`src/rtl/sc_buttondebouncer_pkg.sv`:
```
`default_nettype none
// ============================================================================
// Module      : sc_buttondebouncer_pkg
// Description : Shared types and constants for the push-button debouncer.
//               Optional feature macro: SC_BUTTONDEBOUNCER_PULSE_EN
// Revision    : 1.0 - initial release
// ============================================================================
package sc_buttondebouncer_pkg;

    // Per-cell debounce state. The encoding is fixed, so the values are explicit.
    typedef enum logic [1:0] {
        STABLE_RELEASED = 2'd0,
        WAIT_PRESS      = 2'd1,
        STABLE_PRESSED  = 2'd2,
        WAIT_RELEASE    = 2'd3
    } db_state_t;

    // 20 ms at 50 MHz
    localparam int DEBOUNCE_CYCLES_DEFAULT = 1000000;

    localparam int NUM_BUTTONS = 5;

    // Bit positions of each button in the packed press-pulse vector
    localparam int PULSE_START = 4;
    localparam int PULSE_UP    = 3;
    localparam int PULSE_DOWN  = 2;
    localparam int PULSE_LEFT  = 1;
    localparam int PULSE_RIGHT = 0;

    // Counter width that can hold every value from 0 to cycles inclusive
    function automatic int cnt_width(input int cycles);
        return $clog2(cycles + 1);
    endfunction

endpackage : sc_buttondebouncer_pkg
`default_nettype wire

```
`src/rtl/sc_buttondebouncer_if.sv`:
```
`default_nettype none
// ============================================================================
// Module      : sc_buttondebouncer_if
// Description : Raw active-low button inputs and debounced outputs of the
//               button conditioner. Optional macro: SC_BUTTONDEBOUNCER_PULSE_EN
// Revision    : 1.0 - initial release
// ============================================================================
interface sc_buttondebouncer_if;

    logic SC_BUTTONDEBOUNCER_startButton_InLow;
    logic SC_BUTTONDEBOUNCER_upButton_InLow;
    logic SC_BUTTONDEBOUNCER_downButton_InLow;
    logic SC_BUTTONDEBOUNCER_leftButton_InLow;
    logic SC_BUTTONDEBOUNCER_rightButton_InLow;

    logic SC_BUTTONDEBOUNCER_startButton_OutLow;
    logic SC_BUTTONDEBOUNCER_upButton_OutLow;
    logic SC_BUTTONDEBOUNCER_downButton_OutLow;
    logic SC_BUTTONDEBOUNCER_leftButton_OutLow;
    logic SC_BUTTONDEBOUNCER_rightButton_OutLow;

`ifdef SC_BUTTONDEBOUNCER_PULSE_EN
    logic [4:0] SC_BUTTONDEBOUNCER_pressPulse_Out;
`endif

    // Button source side: drives raw buttons, observes conditioned levels
    modport master (
        output SC_BUTTONDEBOUNCER_startButton_InLow,
        output SC_BUTTONDEBOUNCER_upButton_InLow,
        output SC_BUTTONDEBOUNCER_downButton_InLow,
        output SC_BUTTONDEBOUNCER_leftButton_InLow,
        output SC_BUTTONDEBOUNCER_rightButton_InLow,
        input  SC_BUTTONDEBOUNCER_startButton_OutLow,
        input  SC_BUTTONDEBOUNCER_upButton_OutLow,
        input  SC_BUTTONDEBOUNCER_downButton_OutLow,
        input  SC_BUTTONDEBOUNCER_leftButton_OutLow,
        input  SC_BUTTONDEBOUNCER_rightButton_OutLow
`ifdef SC_BUTTONDEBOUNCER_PULSE_EN
        ,
        input  SC_BUTTONDEBOUNCER_pressPulse_Out
`endif
    );

    // Debouncer side
    modport slave (
        input  SC_BUTTONDEBOUNCER_startButton_InLow,
        input  SC_BUTTONDEBOUNCER_upButton_InLow,
        input  SC_BUTTONDEBOUNCER_downButton_InLow,
        input  SC_BUTTONDEBOUNCER_leftButton_InLow,
        input  SC_BUTTONDEBOUNCER_rightButton_InLow,
        output SC_BUTTONDEBOUNCER_startButton_OutLow,
        output SC_BUTTONDEBOUNCER_upButton_OutLow,
        output SC_BUTTONDEBOUNCER_downButton_OutLow,
        output SC_BUTTONDEBOUNCER_leftButton_OutLow,
        output SC_BUTTONDEBOUNCER_rightButton_OutLow
`ifdef SC_BUTTONDEBOUNCER_PULSE_EN
        ,
        output SC_BUTTONDEBOUNCER_pressPulse_Out
`endif
    );

endinterface : sc_buttondebouncer_if
`default_nettype wire

```
`src/rtl/sc_debouncecell.sv`:
```
`default_nettype none
// ============================================================================
// Module      : sc_debouncecell
// Description : One button: two-flop synchronizer, stability counter, state
//               register and, with SC_BUTTONDEBOUNCER_PULSE_EN, a press pulse.
// Revision    : 1.0 - initial release
// ============================================================================
module sc_debouncecell
    import sc_buttondebouncer_pkg::*;
#(
    parameter int DEBOUNCE_CYCLES = DEBOUNCE_CYCLES_DEFAULT
) (
    input  wire logic clk,
    input  wire logic rst,
    input  wire logic raw_n,
    output logic      level_n
`ifdef SC_BUTTONDEBOUNCER_PULSE_EN
    ,
    output logic      press_pulse
`endif
);

    localparam int             CW      = cnt_width(DEBOUNCE_CYCLES);
    localparam logic [CW-1:0]  CNT_MAX = CW'(DEBOUNCE_CYCLES);
    localparam logic [CW-1:0]  CNT_ONE = CW'(1);

    logic          r_sync1;
    logic          r_sync2;
    db_state_t     r_state;
    db_state_t     w_state_nxt;
    logic [CW-1:0] r_cnt;
    logic [CW-1:0] w_cnt_nxt;
    logic          r_level;
    logic          w_level_nxt;

    always_ff @(posedge clk) begin
        if (rst) begin
            r_sync1 <= 1'b1;
            r_sync2 <= 1'b1;
            r_state <= STABLE_RELEASED;
            r_cnt   <= '0;
            r_level <= 1'b1;
        end else begin
            r_sync1 <= raw_n;
            r_sync2 <= r_sync1;
            r_state <= w_state_nxt;
            r_cnt   <= w_cnt_nxt;
            r_level <= w_level_nxt;
        end
    end

    // The counter only advances while below CNT_MAX, so it cannot wrap.
    always_comb begin
        w_state_nxt = r_state;
        w_cnt_nxt   = r_cnt;
        case (r_state)
            STABLE_RELEASED: begin
                if (!r_sync2) begin
                    w_state_nxt = WAIT_PRESS;
                    w_cnt_nxt   = CNT_ONE;
                end
            end
            WAIT_PRESS: begin
                if (r_sync2) begin
                    w_state_nxt = STABLE_RELEASED;
                    w_cnt_nxt   = '0;
                end else if (r_cnt == CNT_MAX) begin
                    w_state_nxt = STABLE_PRESSED;
                    w_cnt_nxt   = '0;
                end else begin
                    w_cnt_nxt   = r_cnt + CNT_ONE;
                end
            end
            STABLE_PRESSED: begin
                if (r_sync2) begin
                    w_state_nxt = WAIT_RELEASE;
                    w_cnt_nxt   = CNT_ONE;
                end
            end
            WAIT_RELEASE: begin
                if (!r_sync2) begin
                    w_state_nxt = STABLE_PRESSED;
                    w_cnt_nxt   = '0;
                end else if (r_cnt == CNT_MAX) begin
                    w_state_nxt = STABLE_RELEASED;
                    w_cnt_nxt   = '0;
                end else begin
                    w_cnt_nxt   = r_cnt + CNT_ONE;
                end
            end
            default: begin
                w_state_nxt = STABLE_RELEASED;
                w_cnt_nxt   = '0;
            end
        endcase
    end

    assign w_level_nxt = (w_state_nxt == STABLE_RELEASED) || (w_state_nxt == WAIT_PRESS);
    assign level_n     = r_level;

`ifdef SC_BUTTONDEBOUNCER_PULSE_EN
    logic r_pulse;

    // Fires on the same edge that drives the level low, so both appear together.
    always_ff @(posedge clk) begin
        if (rst) begin
            r_pulse <= 1'b0;
        end else begin
            r_pulse <= (r_state == WAIT_PRESS) && (w_state_nxt == STABLE_PRESSED);
        end
    end

    assign press_pulse = r_pulse;
`endif

endmodule : sc_debouncecell
`default_nettype wire

```
`src/rtl/sc_buttondebouncer.sv`:
```
`default_nettype none
// ============================================================================
// Module      : sc_buttondebouncer
// Description : Five independent debounce cells for start/up/down/left/right.
//               Optional macro: SC_BUTTONDEBOUNCER_PULSE_EN adds pressPulse_Out.
// Revision    : 1.0 - initial release
// ============================================================================
module sc_buttondebouncer
    import sc_buttondebouncer_pkg::*;
#(
    parameter int DEBOUNCE_CYCLES = DEBOUNCE_CYCLES_DEFAULT
) (
    input  wire logic            SC_BUTTONDEBOUNCER_CLOCK_50,
    input  wire logic            SC_BUTTONDEBOUNCER_RESET_InHigh,
    sc_buttondebouncer_if.slave  btn
);

    logic [NUM_BUTTONS-1:0] w_raw_n;
    logic [NUM_BUTTONS-1:0] w_level_n;
`ifdef SC_BUTTONDEBOUNCER_PULSE_EN
    logic [NUM_BUTTONS-1:0] w_pulse;
`endif

    assign w_raw_n[PULSE_START] = btn.SC_BUTTONDEBOUNCER_startButton_InLow;
    assign w_raw_n[PULSE_UP]    = btn.SC_BUTTONDEBOUNCER_upButton_InLow;
    assign w_raw_n[PULSE_DOWN]  = btn.SC_BUTTONDEBOUNCER_downButton_InLow;
    assign w_raw_n[PULSE_LEFT]  = btn.SC_BUTTONDEBOUNCER_leftButton_InLow;
    assign w_raw_n[PULSE_RIGHT] = btn.SC_BUTTONDEBOUNCER_rightButton_InLow;

    for (genvar gi = 0; gi < NUM_BUTTONS; gi++) begin : g_cell
        sc_debouncecell #(
            .DEBOUNCE_CYCLES (DEBOUNCE_CYCLES)
        ) u_cell (
            .clk         (SC_BUTTONDEBOUNCER_CLOCK_50),
            .rst         (SC_BUTTONDEBOUNCER_RESET_InHigh),
            .raw_n       (w_raw_n[gi]),
            .level_n     (w_level_n[gi])
`ifdef SC_BUTTONDEBOUNCER_PULSE_EN
            ,
            .press_pulse (w_pulse[gi])
`endif
        );
    end

    assign btn.SC_BUTTONDEBOUNCER_startButton_OutLow = w_level_n[PULSE_START];
    assign btn.SC_BUTTONDEBOUNCER_upButton_OutLow    = w_level_n[PULSE_UP];
    assign btn.SC_BUTTONDEBOUNCER_downButton_OutLow  = w_level_n[PULSE_DOWN];
    assign btn.SC_BUTTONDEBOUNCER_leftButton_OutLow  = w_level_n[PULSE_LEFT];
    assign btn.SC_BUTTONDEBOUNCER_rightButton_OutLow = w_level_n[PULSE_RIGHT];

`ifdef SC_BUTTONDEBOUNCER_PULSE_EN
    assign btn.SC_BUTTONDEBOUNCER_pressPulse_Out = w_pulse;
`endif

endmodule : sc_buttondebouncer
`default_nettype wire

```
`src/flat_wrapper.sv`:
```
// flat-port wrapper written by rule: the top's interface ports become plain ports
module sc_buttondebouncer_flat import sc_buttondebouncer_pkg::*;
#(
    parameter int DEBOUNCE_CYCLES = DEBOUNCE_CYCLES_DEFAULT
)
  (SC_BUTTONDEBOUNCER_CLOCK_50, SC_BUTTONDEBOUNCER_RESET_InHigh, btn_SC_BUTTONDEBOUNCER_startButton_InLow, btn_SC_BUTTONDEBOUNCER_upButton_InLow, btn_SC_BUTTONDEBOUNCER_downButton_InLow, btn_SC_BUTTONDEBOUNCER_leftButton_InLow, btn_SC_BUTTONDEBOUNCER_rightButton_InLow, btn_SC_BUTTONDEBOUNCER_startButton_OutLow, btn_SC_BUTTONDEBOUNCER_upButton_OutLow, btn_SC_BUTTONDEBOUNCER_downButton_OutLow, btn_SC_BUTTONDEBOUNCER_leftButton_OutLow, btn_SC_BUTTONDEBOUNCER_rightButton_OutLow);
  sc_buttondebouncer_if btn_i ();
  input  wire logic SC_BUTTONDEBOUNCER_CLOCK_50;
  input  wire logic SC_BUTTONDEBOUNCER_RESET_InHigh;
  input wire logic [$bits(btn_i.SC_BUTTONDEBOUNCER_startButton_InLow)-1:0] btn_SC_BUTTONDEBOUNCER_startButton_InLow;
  input wire logic [$bits(btn_i.SC_BUTTONDEBOUNCER_upButton_InLow)-1:0] btn_SC_BUTTONDEBOUNCER_upButton_InLow;
  input wire logic [$bits(btn_i.SC_BUTTONDEBOUNCER_downButton_InLow)-1:0] btn_SC_BUTTONDEBOUNCER_downButton_InLow;
  input wire logic [$bits(btn_i.SC_BUTTONDEBOUNCER_leftButton_InLow)-1:0] btn_SC_BUTTONDEBOUNCER_leftButton_InLow;
  input wire logic [$bits(btn_i.SC_BUTTONDEBOUNCER_rightButton_InLow)-1:0] btn_SC_BUTTONDEBOUNCER_rightButton_InLow;
  output wire logic [$bits(btn_i.SC_BUTTONDEBOUNCER_startButton_OutLow)-1:0] btn_SC_BUTTONDEBOUNCER_startButton_OutLow;
  output wire logic [$bits(btn_i.SC_BUTTONDEBOUNCER_upButton_OutLow)-1:0] btn_SC_BUTTONDEBOUNCER_upButton_OutLow;
  output wire logic [$bits(btn_i.SC_BUTTONDEBOUNCER_downButton_OutLow)-1:0] btn_SC_BUTTONDEBOUNCER_downButton_OutLow;
  output wire logic [$bits(btn_i.SC_BUTTONDEBOUNCER_leftButton_OutLow)-1:0] btn_SC_BUTTONDEBOUNCER_leftButton_OutLow;
  output wire logic [$bits(btn_i.SC_BUTTONDEBOUNCER_rightButton_OutLow)-1:0] btn_SC_BUTTONDEBOUNCER_rightButton_OutLow;
  assign btn_i.SC_BUTTONDEBOUNCER_startButton_InLow = btn_SC_BUTTONDEBOUNCER_startButton_InLow;
  assign btn_i.SC_BUTTONDEBOUNCER_upButton_InLow = btn_SC_BUTTONDEBOUNCER_upButton_InLow;
  assign btn_i.SC_BUTTONDEBOUNCER_downButton_InLow = btn_SC_BUTTONDEBOUNCER_downButton_InLow;
  assign btn_i.SC_BUTTONDEBOUNCER_leftButton_InLow = btn_SC_BUTTONDEBOUNCER_leftButton_InLow;
  assign btn_i.SC_BUTTONDEBOUNCER_rightButton_InLow = btn_SC_BUTTONDEBOUNCER_rightButton_InLow;
  assign btn_SC_BUTTONDEBOUNCER_startButton_OutLow = btn_i.SC_BUTTONDEBOUNCER_startButton_OutLow;
  assign btn_SC_BUTTONDEBOUNCER_upButton_OutLow = btn_i.SC_BUTTONDEBOUNCER_upButton_OutLow;
  assign btn_SC_BUTTONDEBOUNCER_downButton_OutLow = btn_i.SC_BUTTONDEBOUNCER_downButton_OutLow;
  assign btn_SC_BUTTONDEBOUNCER_leftButton_OutLow = btn_i.SC_BUTTONDEBOUNCER_leftButton_OutLow;
  assign btn_SC_BUTTONDEBOUNCER_rightButton_OutLow = btn_i.SC_BUTTONDEBOUNCER_rightButton_OutLow;
  sc_buttondebouncer #(.DEBOUNCE_CYCLES(DEBOUNCE_CYCLES)) u_core (.SC_BUTTONDEBOUNCER_CLOCK_50(SC_BUTTONDEBOUNCER_CLOCK_50), .SC_BUTTONDEBOUNCER_RESET_InHigh(SC_BUTTONDEBOUNCER_RESET_InHigh), .btn(btn_i));
endmodule
```
`config.mk`:
```
export PLATFORM = ihp-sg13g2
export DESIGN_NAME = sc_buttondebouncer_flat
export DESIGN_NICKNAME = d
export VERILOG_FILES = /design/src/rtl/sc_buttondebouncer_pkg.sv /design/src/rtl/sc_buttondebouncer_if.sv /design/src/rtl/sc_debouncecell.sv /design/src/rtl/sc_buttondebouncer.sv /design/src/flat_wrapper.sv
export SDC_FILE = /design/constraint.sdc
export NUM_CORES = 1
export LEC_CHECK = 0
export BUFFER_PORTS_ARGS = -buffer_cell sg13g2_buf_2
export CORE_MARGIN = 17
export CORE_UTILIZATION = 50
export CTS_BUF_LIST = sg13g2_buf_8 sg13g2_buf_16
export DETAILED_ROUTE_END_ITERATION = 10
export PLACE_DENSITY = 0.71
export SYNTH_ARGS = -nofsm -noshare
export SYNTH_HDL_FRONTEND = slang
export SYNTH_HIERARCHICAL = 1
export SYNTH_SLANG_ARGS = --single-unit
```
`constraint.sdc`:
```
create_clock -name SC_BUTTONDEBOUNCER_CLOCK_50 -period 1.2 [get_ports SC_BUTTONDEBOUNCER_CLOCK_50]
set_clock_uncertainty 0.05 [all_clocks]
set_input_delay 0.24 -clock SC_BUTTONDEBOUNCER_CLOCK_50 [delete_from_list [all_inputs] [get_ports SC_BUTTONDEBOUNCER_CLOCK_50]]
set_output_delay 0.24 -clock SC_BUTTONDEBOUNCER_CLOCK_50 [all_outputs]
set_load 0.01 [all_outputs]
```
==> results of run 1 <==
## layer usage
metal	up-vias	share of wire [%]	global-route usage [%]	wire length, um
Metal3	151	41	12.2	9240
Metal4	0	3.2	0.0477	722
Metal2	2909	56	20.1	12500
Metal1	3531	-	-	-
Metal5	-	0	0	0
## critical path, cell delays in order, from the launching register on
cell and delay (ns):
dfrbpq_2 0.19, nor4_2 0.15, nand4_1 0.21, nor4_2 0.19, buf_2 0.14, a21o_1 0.14, and2_1 0.09
## stage by stage
step                setup slack (ns)  cell area [um^2]  total power [mW]  hold slack (ns)
floorplan                    -0.0281             13500              5.86            0.216
global placement             -0.0526             14600              5.94            0.218
detailed placement           -0.0573             14600              5.94            0.220
CTS                        -0.000345             16200              11.5         0.000838
global route                  -0.166             17100              11.8          0.00704
finish                       -0.0733             17100              11.5           0.0110
## synthesized netlist by cell type
cell type,instances,area (um^2)
dfrbpq_1,125,6120
nor2_1,80,581
a21oi_1,66,599
o21ai_1,56,508
nand2_1,54,392
nand3_1,44,399
nor3_1,41,372
inv_1,38,207
nand4_1,37,403
and2_1,36,327
xnor2_1,33,479
nor4_1,23,250
buf_1,20,145
or2_1,19,172
a21o_1,18,229
nor2b_1,14,127
a22oi_1,13,141
nand2b_1,13,118
and4_1,10,145
nand3b_1,9,114
or4_1,8,116
nor4_2,6,131
buf_2,5,45.4
nor2_2,5,54.4
or3_1,5,63.5
tiehi,5,36.3
a21oi_2,4,58.1
inv_2,4,29.0
mux2_1,4,72.6
nor2b_2,4,50.8
nor3_2,4,65.3
and3_1,3,38.1
buf_8,1,23.6
## final cells by class
| cell class | instances | share of cell area, % |
|---|---|---|
| Clock inverter | 3 | 0.0957 |
| Inverter | 42 | 1.38 |
| Clock buffer | 49 | 8.81 |
| Tie cell | 125 | 5.32 |
| Sequential cell | 125 | 36.1 |
| Multi-Input combinational cell | 609 | 36.9 |
| Timing Repair Buffer | 209 | 11.3 |
## state kept, by name (all words and copies together), names as in the netlist
name	count
u_core/g_cell.u_cell/r_cnt	100
u_core/g_cell.u_cell/r_state	10
u_core/g_cell.u_cell/level_n	5
u_core/g_cell.u_cell/r_sync1	5
u_core/g_cell.u_cell/r_sync2	5
## power by group through the flow
| stage | clock, mW | sequential [mW] | combinational, mW |
|---|---|---|---|
| floorplan | 0 | 5.69 | 0.167 |
| global placement | 0 | 5.70 | 0.245 |
| detailed placement | 0 | 5.70 | 0.248 |
| CTS | 5.59 | 5.65 | 0.258 |
| global route | 5.82 | 5.66 | 0.324 |
| finish | 5.53 | 5.66 | 0.288 |
## repair_timing
action	4_1_cts	5_1_grt
hold buffers	4	0
endpoints found under the setup margin	35	85
gates resized for setup	2	96
endpoints found under the hold margin	4	0
pin swaps	16	100
setup buffers	6	42
## worst min path at each step
| stage | from | end | slack [ns] | cells after the start |
|---|---|---|---|---|
| floorplan | u_core/g_cell[0].u_cell/r_sync1 | u_core/g_cell[0].u_cell/r_sync2 | 0.22 | 1 |
| global placement | u_core/g_cell[0].u_cell/r_sync1 | u_core/g_cell[0].u_cell/r_sync2 | 0.22 | 1 |
| detailed placement | u_core/g_cell[0].u_cell/r_sync1 | u_core/g_cell[0].u_cell/r_sync2 | 0.22 | 1 |
| CTS | btn_SC_BUTTONDEBOUNCER_downButton_InLow | u_core/g_cell[2].u_cell/r_sync1 | 0.0008 | 2 |
| global route | btn_SC_BUTTONDEBOUNCER_downButton_InLow | u_core/g_cell[2].u_cell/r_sync1 | 0.007 | 2 |
| finish | btn_SC_BUTTONDEBOUNCER_downButton_InLow | u_core/g_cell[2].u_cell/r_sync1 | 0.01 | 2 |
## cell families after synthesis
kind of cell / Yosys count / share of synthesized area (%)
XOR/XNOR: 33 / 3.80
AND/OR/NAND/NOR: 415 / 31.1
other: 5 / 0.288
AO/OA/AOI/OAI: 157 / 12.2
flip-flops: 125 / 48.5
buffers and inverters: 68 / 3.57
multiplexers: 4 / 0.575
==> summary.md, run 1 <==
| Metric | Value |
|---|---|
| Post-Place Cells | `1,059` |
| Placer Congestion | `0.468` |
| Die ar. | `37,200 um^2` |
| Seq cells post-synth | `125` |
| Final Util | `69.5%` |
| WP data arrival | `1.47 ns` |
| Final worst setup slack | `-0.0733 ns` |
| Yosys cell types | `33` |
| DRC | `0` |
| Syn Area/Cell | `15.6 um^2` |
| R2R Path End | `u_core/g_cell[0].u_cell/r_state[1]` |
| CTS max path bufs | `3` |
| Io pins | `12` |
| Vias in the first global route | `6,345` |
| Final Hold Viols | `0` |
| RSZ-0062 raised after global routing | `true` |
| Combinational Power Share | `2.5%` |
| R2R Setup Slk | `-0.07 ns` |
| Max-fanout violation count | `1` |
| Tapcell count | `0` |
| Reg2reg path depth | `6` |
| Core ar. | `24,500 um^2` |
| CP required | `1.40 ns` |
| Root Buffer | `buf_8` |
| Max Slew Vio Count | `0` |
| Fill count | `1,186` |
| Leak pwr | `571 nW` |
| Sw Share | `15.6%` |
| Ant. Diodes | `0` |
| Total track usage | `7.86%` |
| CTS tree | `done` |
| Final nets | `1,168` |
| Drt wl/cell | `19.4 um` |
| Vias post-DR | `6,591` |
| Total CTS buffers | `49` |
| Normalized max-slew margin | `89.8%` |
| First-pass GRT wire length | `35.6 mm` |
| Setup violators final | `23` |
| Clock power share | `48.2%` |
| Sequential area share after synthesis | `48.5%` |
| Mapped Cells | `807` |
| IO Port Bufs | `11` |
| VDD IR max | `15.1 mV` |
| Drt first pass iters | `4` |
| Crit Path Class | `reg -> reg` |
| Critical R2R Launch | `u_core/g_cell[0].u_cell/r_cnt[4]` |
| Share of cells above drive strength 1 | `18.7%` |
| Hold WC Path Type | `in -> reg` |
| NetSw | `1.79 mW` |
| Sum Neg Setup Slack | `-0.356 ns` |
| Area used by multi-input combinational logic | `6300 um^2` |
| Mapped cell area | `12,600 um^2` |
| CTS sink cnt | `125` |
| Die span in x | `193 um` |
| Min cycle time layout | `1.27 ns` |
| CP Launch Type | `flip-flop` |
| Die height | `193 um` |
| Post-DP HPWL | `15.2 mm` |
| Initial Util | `51.4%` |
| Total grt overflow | `0` |
| Initial antenna violation count | `0` |
| Int Power | `9.69 mW` |
| Iteration-0 DRC Markers | `289` |
| Critical path destination | `u_core/g_cell[0].u_cell/r_state[1]` |
| Skew-Pair Late Insertion Delay | `0.37 ns` |
| Final Cycle Share | `106%` |
| Sequential fraction of design power | `49.3%` |
| MaxCap Viol Count | `0` |
| Clk slew on worst S/H paths | `0.02 ns` |
| Slew @ Worst Pin | `0.256 ns` |
| CTS H-tree depth | `5` |
| Crit. End Element | `flip-flop` |
| Failing checks | `max-fanout violations, negative setup slack` |
| Status | `finished with violations` |
| PD cells | `672 nW/um^2` |
| Non-Filler Instances | `1,162` |
| Routed WL | `22.5 mm` |
| Vias per cell | `5.67` |
| # rows | `41` |
| Maximum clock rate | `785 MHz` |
| Worst Path Max Fanout | `4` |
| Syn. warnings | `9` |
| Most frequent cells in the layout | `buf_1 (133), tiehi (125), dfrbpq_1 (102), nor2_1 (72), a21oi_1 (62)` |
| Most common cell after layout, fill and taps aside | `buf_1` |
| Area Growth Syn to Fin | `35.3%` |
| FF/Latch Area | `6170 um^2` |
| Pin count of the biggest net entering global routing | `17` |
| Worst Setup SP | `u_core/g_cell[0].u_cell/r_cnt[4]` |
| Post-route ant nets | `0` |
(Power assumes the default switching activity.)
==> run 2, diff against run 1 <==
--- a/config.mk
+++ b/config.mk
@@ -11,6 +11,7 @@
 export CTS_BUF_LIST = sg13g2_buf_8 sg13g2_buf_16
 export DETAILED_ROUTE_END_ITERATION = 10
 export PLACE_DENSITY = 0.71
+export RECOVER_POWER = 100
 export SYNTH_ARGS = -nofsm -noshare
 export SYNTH_HDL_FRONTEND = slang
 export SYNTH_HIERARCHICAL = 1
==> summary.md, run 2 (same netlist as run 1, synthesis figures left out) <==
| Metric | Value |
|---|---|
| Placed cell areas | `14,600 um^2` |
| WP data arrival | `1.47 ns` |
| Pin count of the biggest net entering global routing | `17` |
| Design area | `17,000 um^2` |
| Post-route ant nets | `0` |
| Vias per cell | `5.67` |
| Crit. End Element | `flip-flop` |
| Initial antenna violation count | `0` |
| CTS max path bufs | `3` |
| Routed WL | `22.5 mm` |
| Fill count | `1,193` |
| Drt first pass iters | `4` |
| Total grt overflow | `0` |
| Most common cell after layout, fill and taps aside | `buf_1` |
| Area used by multi-input combinational logic | `6300 um^2` |
| PD cells | `673 nW/um^2` |
| Leak pwr | `571 nW` |
| Tapcell count | `0` |
| Worst Path Max Fanout | `4` |
| Root Buffer | `buf_8` |
| Die span in x | `193 um` |
| Core ar. | `24,500 um^2` |
| Pwr Total | `11.5 mW` |
| Crit Path Class | `reg -> reg` |
| Hold WC Path Type | `in -> reg` |
| MaxCap Viol Count | `0` |
| Total track usage | `7.86%` |
| Skew-Pair Late Insertion Delay | `0.37 ns` |
| Iteration-0 DRC Markers | `300` |
| Setup violators final | `26` |
| RSZ-0062 raised after global routing | `true` |
| Combinational Power Share | `2.5%` |
| FF/Latch Area | `6170 um^2` |
| Die ar. | `37,200 um^2` |
| Uppermost layer routed | `Metal4` |
| DR WL Metal3 | `9.25 mm` |
| Int Power | `9.69 mW` |
| Sum Neg Setup Slack | `-0.357 ns` |
| VDD IR max | `15.1 mV` |
| Clk slew on worst S/H paths | `0.02 ns` |
| Vias post-DR | `6,589` |
| Sw Share | `15.6%` |
| CTS H-tree depth | `5` |
| Final Cycle Share | `106%` |
| Final worst setup slack | `-0.0752 ns` |
| Status | `finished with violations` |
| DRC | `0` |
| Max FFs per register | `100` |
| Total CTS buffers | `49` |
| Worst hold margin | `0.0108 ns` |
| Routed length on Metal4 | `686 um` |
| Biggest register | `u_core/g_cell.u_cell/r_cnt` |
| First-pass GRT wire length | `35.6 mm` |
| Max Slew Vio Count | `0` |
| NetSw | `1.79 mW` |
| Die height | `193 um` |
| Final Util | `69.4%` |
| Drt wl/cell | `19.3 um` |
| CTS tree | `done` |
| Max-fanout violation count | `1` |
| Sequential fraction of design power | `49.3%` |
| Normalized max-slew margin | `89.3%` |
| Area Growth Syn to Fin | `35.1%` |
| Clock power share | `48.2%` |
| Vias in the first global route | `6,345` |
| Final nets | `1,168` |
| WL Metal2 | `12.5 mm` |
| CTS sink cnt | `125` |
| Final Hold Viols | `0` |
| Most frequent cells in the layout | `buf_1 (144), tiehi (125), dfrbpq_1 (102), nor2_1 (72), a21oi_1 (62)` |
| Post-DP HPWL | `15.2 mm` |
| Min cycle time layout | `1.28 ns` |
| IO Port Bufs | `11` |
| Failing checks | `max-fanout violations, negative setup slack` |
| Initial Util | `51.4%` |
| Ant. Diodes | `0` |
| CP required | `1.40 ns` |
| Placer Congestion | `0.468` |
| # rows | `41` |
| Io pins | `12` |
| Slew @ Worst Pin | `0.268 ns` |
| Leading registers by flop count | `u_core/g_cell.u_cell/r_cnt x100, u_core/g_cell.u_cell/r_state x10` |
| CP Launch Type | `flip-flop` |
| Share of cells above drive strength 1 | `17.7%` |
| Maximum clock rate | `784 MHz` |
==> run 2: layer usage <==
metal / vias to the layer above / global-route usage (%)
Metal3: 143 / 12.2
Metal4: 0 / 0.0477
Metal5: - / 0
Metal2: 2918 / 20.1
Metal1: 3528 / -
==> run 2: timing repair <==
| item | in CTS | in global routing |
|---|---|---|
| gates resized for setup | 2 | 96 |
| setup endpoints to repair | 35 | 85 |
| endpoints found under the hold margin | 4 | 0 |
| pin swaps | 16 | 100 |
| setup buffers | 6 | 42 |
| hold buffers | 4 | 0 |
==> run 2: power by group through the flow <==
| stage | Clock (mW) | Sequential (mW) | Combinational [mW] |
|---|---|---|---|
| 2_1_floorplan | 0 | 5.69 | 0.167 |
| 3_3_place_gp | 0 | 5.70 | 0.245 |
| 3_5_place_dp | 0 | 5.70 | 0.248 |
| 4_1_cts | 5.59 | 5.65 | 0.258 |
| 5_1_grt | 5.82 | 5.66 | 0.323 |
| 6_report | 5.53 | 5.66 | 0.288 |
==> run 2: worst max-delay path: stages, from the launching register on <==
cell      delay (ns)
dfrbpq_2        0.19
nor4_2          0.15
nand4_1         0.21
nor4_2          0.19
buf_2           0.14
a21o_1          0.14
and2_1          0.09
==> run 2: through the flow <==
| step | setup slack, ns | std cells |
|---|---|---|
| final | -0.0752 | 1162 |
| after global routing | -0.166 | 1162 |
| after CTS | -0.000345 | 1121 |
| after detailed placement | -0.0573 | 1059 |
| after global placement | -0.0526 | 1059 |
| after floorplan | -0.0281 | 927 |
==> run 2: area by class of cell <==
cell class	count	share of cell area [%]
Inverter	42	1.38
Clock inverter	3	0.0958
Sequential cell	125	36.2
Multi-Input combinational cell	609	37.0
Timing Repair Buffer	209	11.2
Tie cell	125	5.32
Clock buffer	49	8.83
==> run 2: path summary, 6_finish.rpt <==
path	from	endpoint	slack, ns	cells after the start
hold / removal	btn_SC_BUTTONDEBOUNCER_downButton_InLow	u_core/g_cell[2].u_cell/r_sync1	0.01	2
hold reg to reg	u_core/g_cell[0].u_cell/r_sync1	u_core/g_cell[0].u_cell/r_sync2	0.23	1
setup / recovery	u_core/g_cell[0].u_cell/r_cnt[4]	u_core/g_cell[0].u_cell/r_state[1]	-0.08	6
setup reg to reg	u_core/g_cell[0].u_cell/r_cnt[4]	u_core/g_cell[0].u_cell/r_state[1]	-0.08	6
==> run 3, diff against run 2 <==
--- a/config.mk
+++ b/config.mk
@@ -7,10 +7,10 @@
 export LEC_CHECK = 0
 export BUFFER_PORTS_ARGS = -buffer_cell sg13g2_buf_2
 export CORE_MARGIN = 17
-export CORE_UTILIZATION = 50
+export CORE_UTILIZATION = 56
 export CTS_BUF_LIST = sg13g2_buf_8 sg13g2_buf_16
 export DETAILED_ROUTE_END_ITERATION = 10
-export PLACE_DENSITY = 0.71
+export PLACE_DENSITY = 0.78
 export RECOVER_POWER = 100
 export SYNTH_ARGS = -nofsm -noshare
 export SYNTH_HDL_FRONTEND = slang
==> summary.md, run 3 (same netlist as run 1, synthesis figures left out) <==
| Metric | Value |
|---|---|
| Final Hold Viols | `0` |
| Initial antenna violation count | `0` |
| Status | `finished with violations` |
| Max-fanout violation count | `1` |
| Skew-Pair Late Insertion Delay | `0.37 ns` |
| Routed WL | `22.8 mm` |
| RSZ-0062 raised after global routing | `true` |
| Vias in the first global route | `6,325` |
| Total CTS buffers | `49` |
| FF/Latch Area | `6160 um^2` |
| Clk slew on worst S/H paths | `0.02 ns` |
| Tapcell count | `0` |
| Total track usage | `8.77%` |
| Leak pwr | `434 nW` |
| GR Util Metal3 | `13.8%` |
| Most common cell after layout, fill and taps aside | `buf_1` |
| Sum Neg Setup Slack | `-0.0910 ns` |
| Busiest grt layer | `Metal2` |
| Core ar. | `22,100 um^2` |
| Post-route ant nets | `0` |
| VDD IR max | `16.9 mV` |
| Die ar. | `33,900 um^2` |
| DR WL Metal3 | `9.52 mm` |
| Vias per cell | `5.78` |
| Drt first pass iters | `5` |
| CP Launch Type | `flip-flop` |
| Root Buffer | `buf_8` |
| Final nets | `1,173` |
| Crit. End Element | `flip-flop` |
| WL Metal2 | `12.3 mm` |
| Biggest register | `u_core/g_cell.u_cell/r_cnt` |
| Share of cells above drive strength 1 | `17.1%` |
| Max stage delay cell, worst path | `dfrbpq_2` |
| Slew @ Worst Pin | `0.277 ns` |
| Setup violators final | `7` |
| Die height | `184 um` |
| Area used by multi-input combinational logic | `6320 um^2` |
| Non-Filler Instances | `1,167` |
| Most frequent cells in the layout | `buf_1 (160), tiehi (125), dfrbpq_1 (104), nor2_1 (66), a21oi_1 (58)` |
| CTS tree | `done` |
| Maximum clock rate | `818 MHz` |
| Metal4 usage | `0%` |
| DRC | `0` |
| Final Cycle Share | `102%` |
| Die span in x | `184 um` |
| Hold WC Path Type | `in -> reg` |
| IO Port Bufs | `11` |
| Post-DP HPWL | `15.0 mm` |
| Failing checks | `max-fanout violations, negative setup slack` |
| CTS H-tree depth | `5` |
| Iteration-0 DRC Markers | `394` |
| PD cells | `674 nW/um^2` |
| Placer Congestion | `0.465` |
| Worst Path Max Fanout | `6` |
| WP data arrival | `1.42 ns` |
| Largest stage delay on the critical path | `0.20 ns` |
| Crit Path Class | `reg -> reg` |
| Metal2 Use GR | `22.2%` |
| Max Slew Vio Count | `0` |
| Normalized max-slew margin | `89.0%` |
| Vias post-DR | `6,749` |
| Initial Util | `57.1%` |
| MaxCap Viol Count | `0` |
| Fill count | `930` |
| Pin count of the biggest net entering global routing | `17` |
| Worst path cell trace | `nor4_2, and3_1, nand4_1, buf_2, buf_4, or3_1, a21o_1` |
| Area Growth Syn to Fin | `34.5%` |
| Ant. Diodes | `0` |
| Drt wl/cell | `19.6 um` |
| Pwr Total | `11.4 mW` |
| Post-Place Cells | `1,070` |
| First-pass GRT wire length | `36.0 mm` |
| # rows | `39` |
| Routed length on Metal4 | `968 um` |
| Max FFs per register | `100` |
| Final worst setup slack | `-0.0226 ns` |
| CP required | `1.40 ns` |
| Total grt overflow | `0` |
| Min cycle time layout | `1.22 ns` |
| CTS sink cnt | `125` |
| Leading registers by flop count | `u_core/g_cell.u_cell/r_cnt x100, u_core/g_cell.u_cell/r_state x10` |
| Io pins | `12` |
| CTS max path bufs | `3` |
run 3: critical path: cells and delay by family (launching register included):
| kind | cells | cell delay (ns) |
|---|---|---|
| compound gates | 1 | 0.12 |
| buf+inv | 2 | 0.19 |
| flops | 1 | 0.20 |
| simple gates | 4 | 0.54 |
run 3: layout make-up:
cell class,count,area share (%)
clock inverter,3,0.0962
inverter,42,1.39
clock buffer,49,8.86
tie,125,5.34
sequential,125,36.3
timing repair buffer,214,10.8
multi-input combinational,609,37.2
run 3: worst paths after layout:
path	cells after the start	slack [ns]	from	to
min reg2reg	1	0.23	u_core/g_cell[2].u_cell/r_sync1	u_core/g_cell[2].u_cell/r_sync2
max	7	-0.02	u_core/g_cell[4].u_cell/r_cnt[12]	u_core/g_cell[4].u_cell/level_n
max reg2reg	7	-0.02	u_core/g_cell[4].u_cell/r_cnt[12]	u_core/g_cell[4].u_cell/level_n
min	2	0.1	SC_BUTTONDEBOUNCER_RESET_InHigh	u_core/g_cell[1].u_cell/r_cnt[7]
run 3: per-stage QoR:
step	area [um^2]	util, %	setup slack [ns]	hold WS [ns]
after global placement	14600	66.3	-0.0226	0.220
after detailed placement	14600	66.3	-0.0913	0.221
after global routing	17000	76.9	-0.119	0.0750
final	17000	76.9	-0.0226	0.0978
after floorplan	13500	-	-0.0281	0.216
after CTS	16400	74.2	-0.000558	0.000215
run 3: routing by layer:
metal | share of wire, % | up-vias
Metal3 | 42 | 220
Metal2 | 54 | 2975
Metal5 | 0.061 | -
Metal1 | - | 3552
Metal4 | 4.2 | 2
run 3: timing repair:
item | in CTS | in global routing
hold buffers | 4 | 1
setup buffers | 9 | 31
hold endpoints to repair | 4 | 1
pin swaps | 20 | 91
endpoints found under the setup margin | 39 | 83
resized for setup | 17 | 86
run 3: power by group:
| group | internal, mW | total [mW] | switching, mW |
|---|---|---|---|
| Clock | 3.95 | 5.49 | 1.54 |
| Sequential | 5.64 | 5.66 | 0.0160 |
| Combinational | 0.101 | 0.293 | 0.191 |
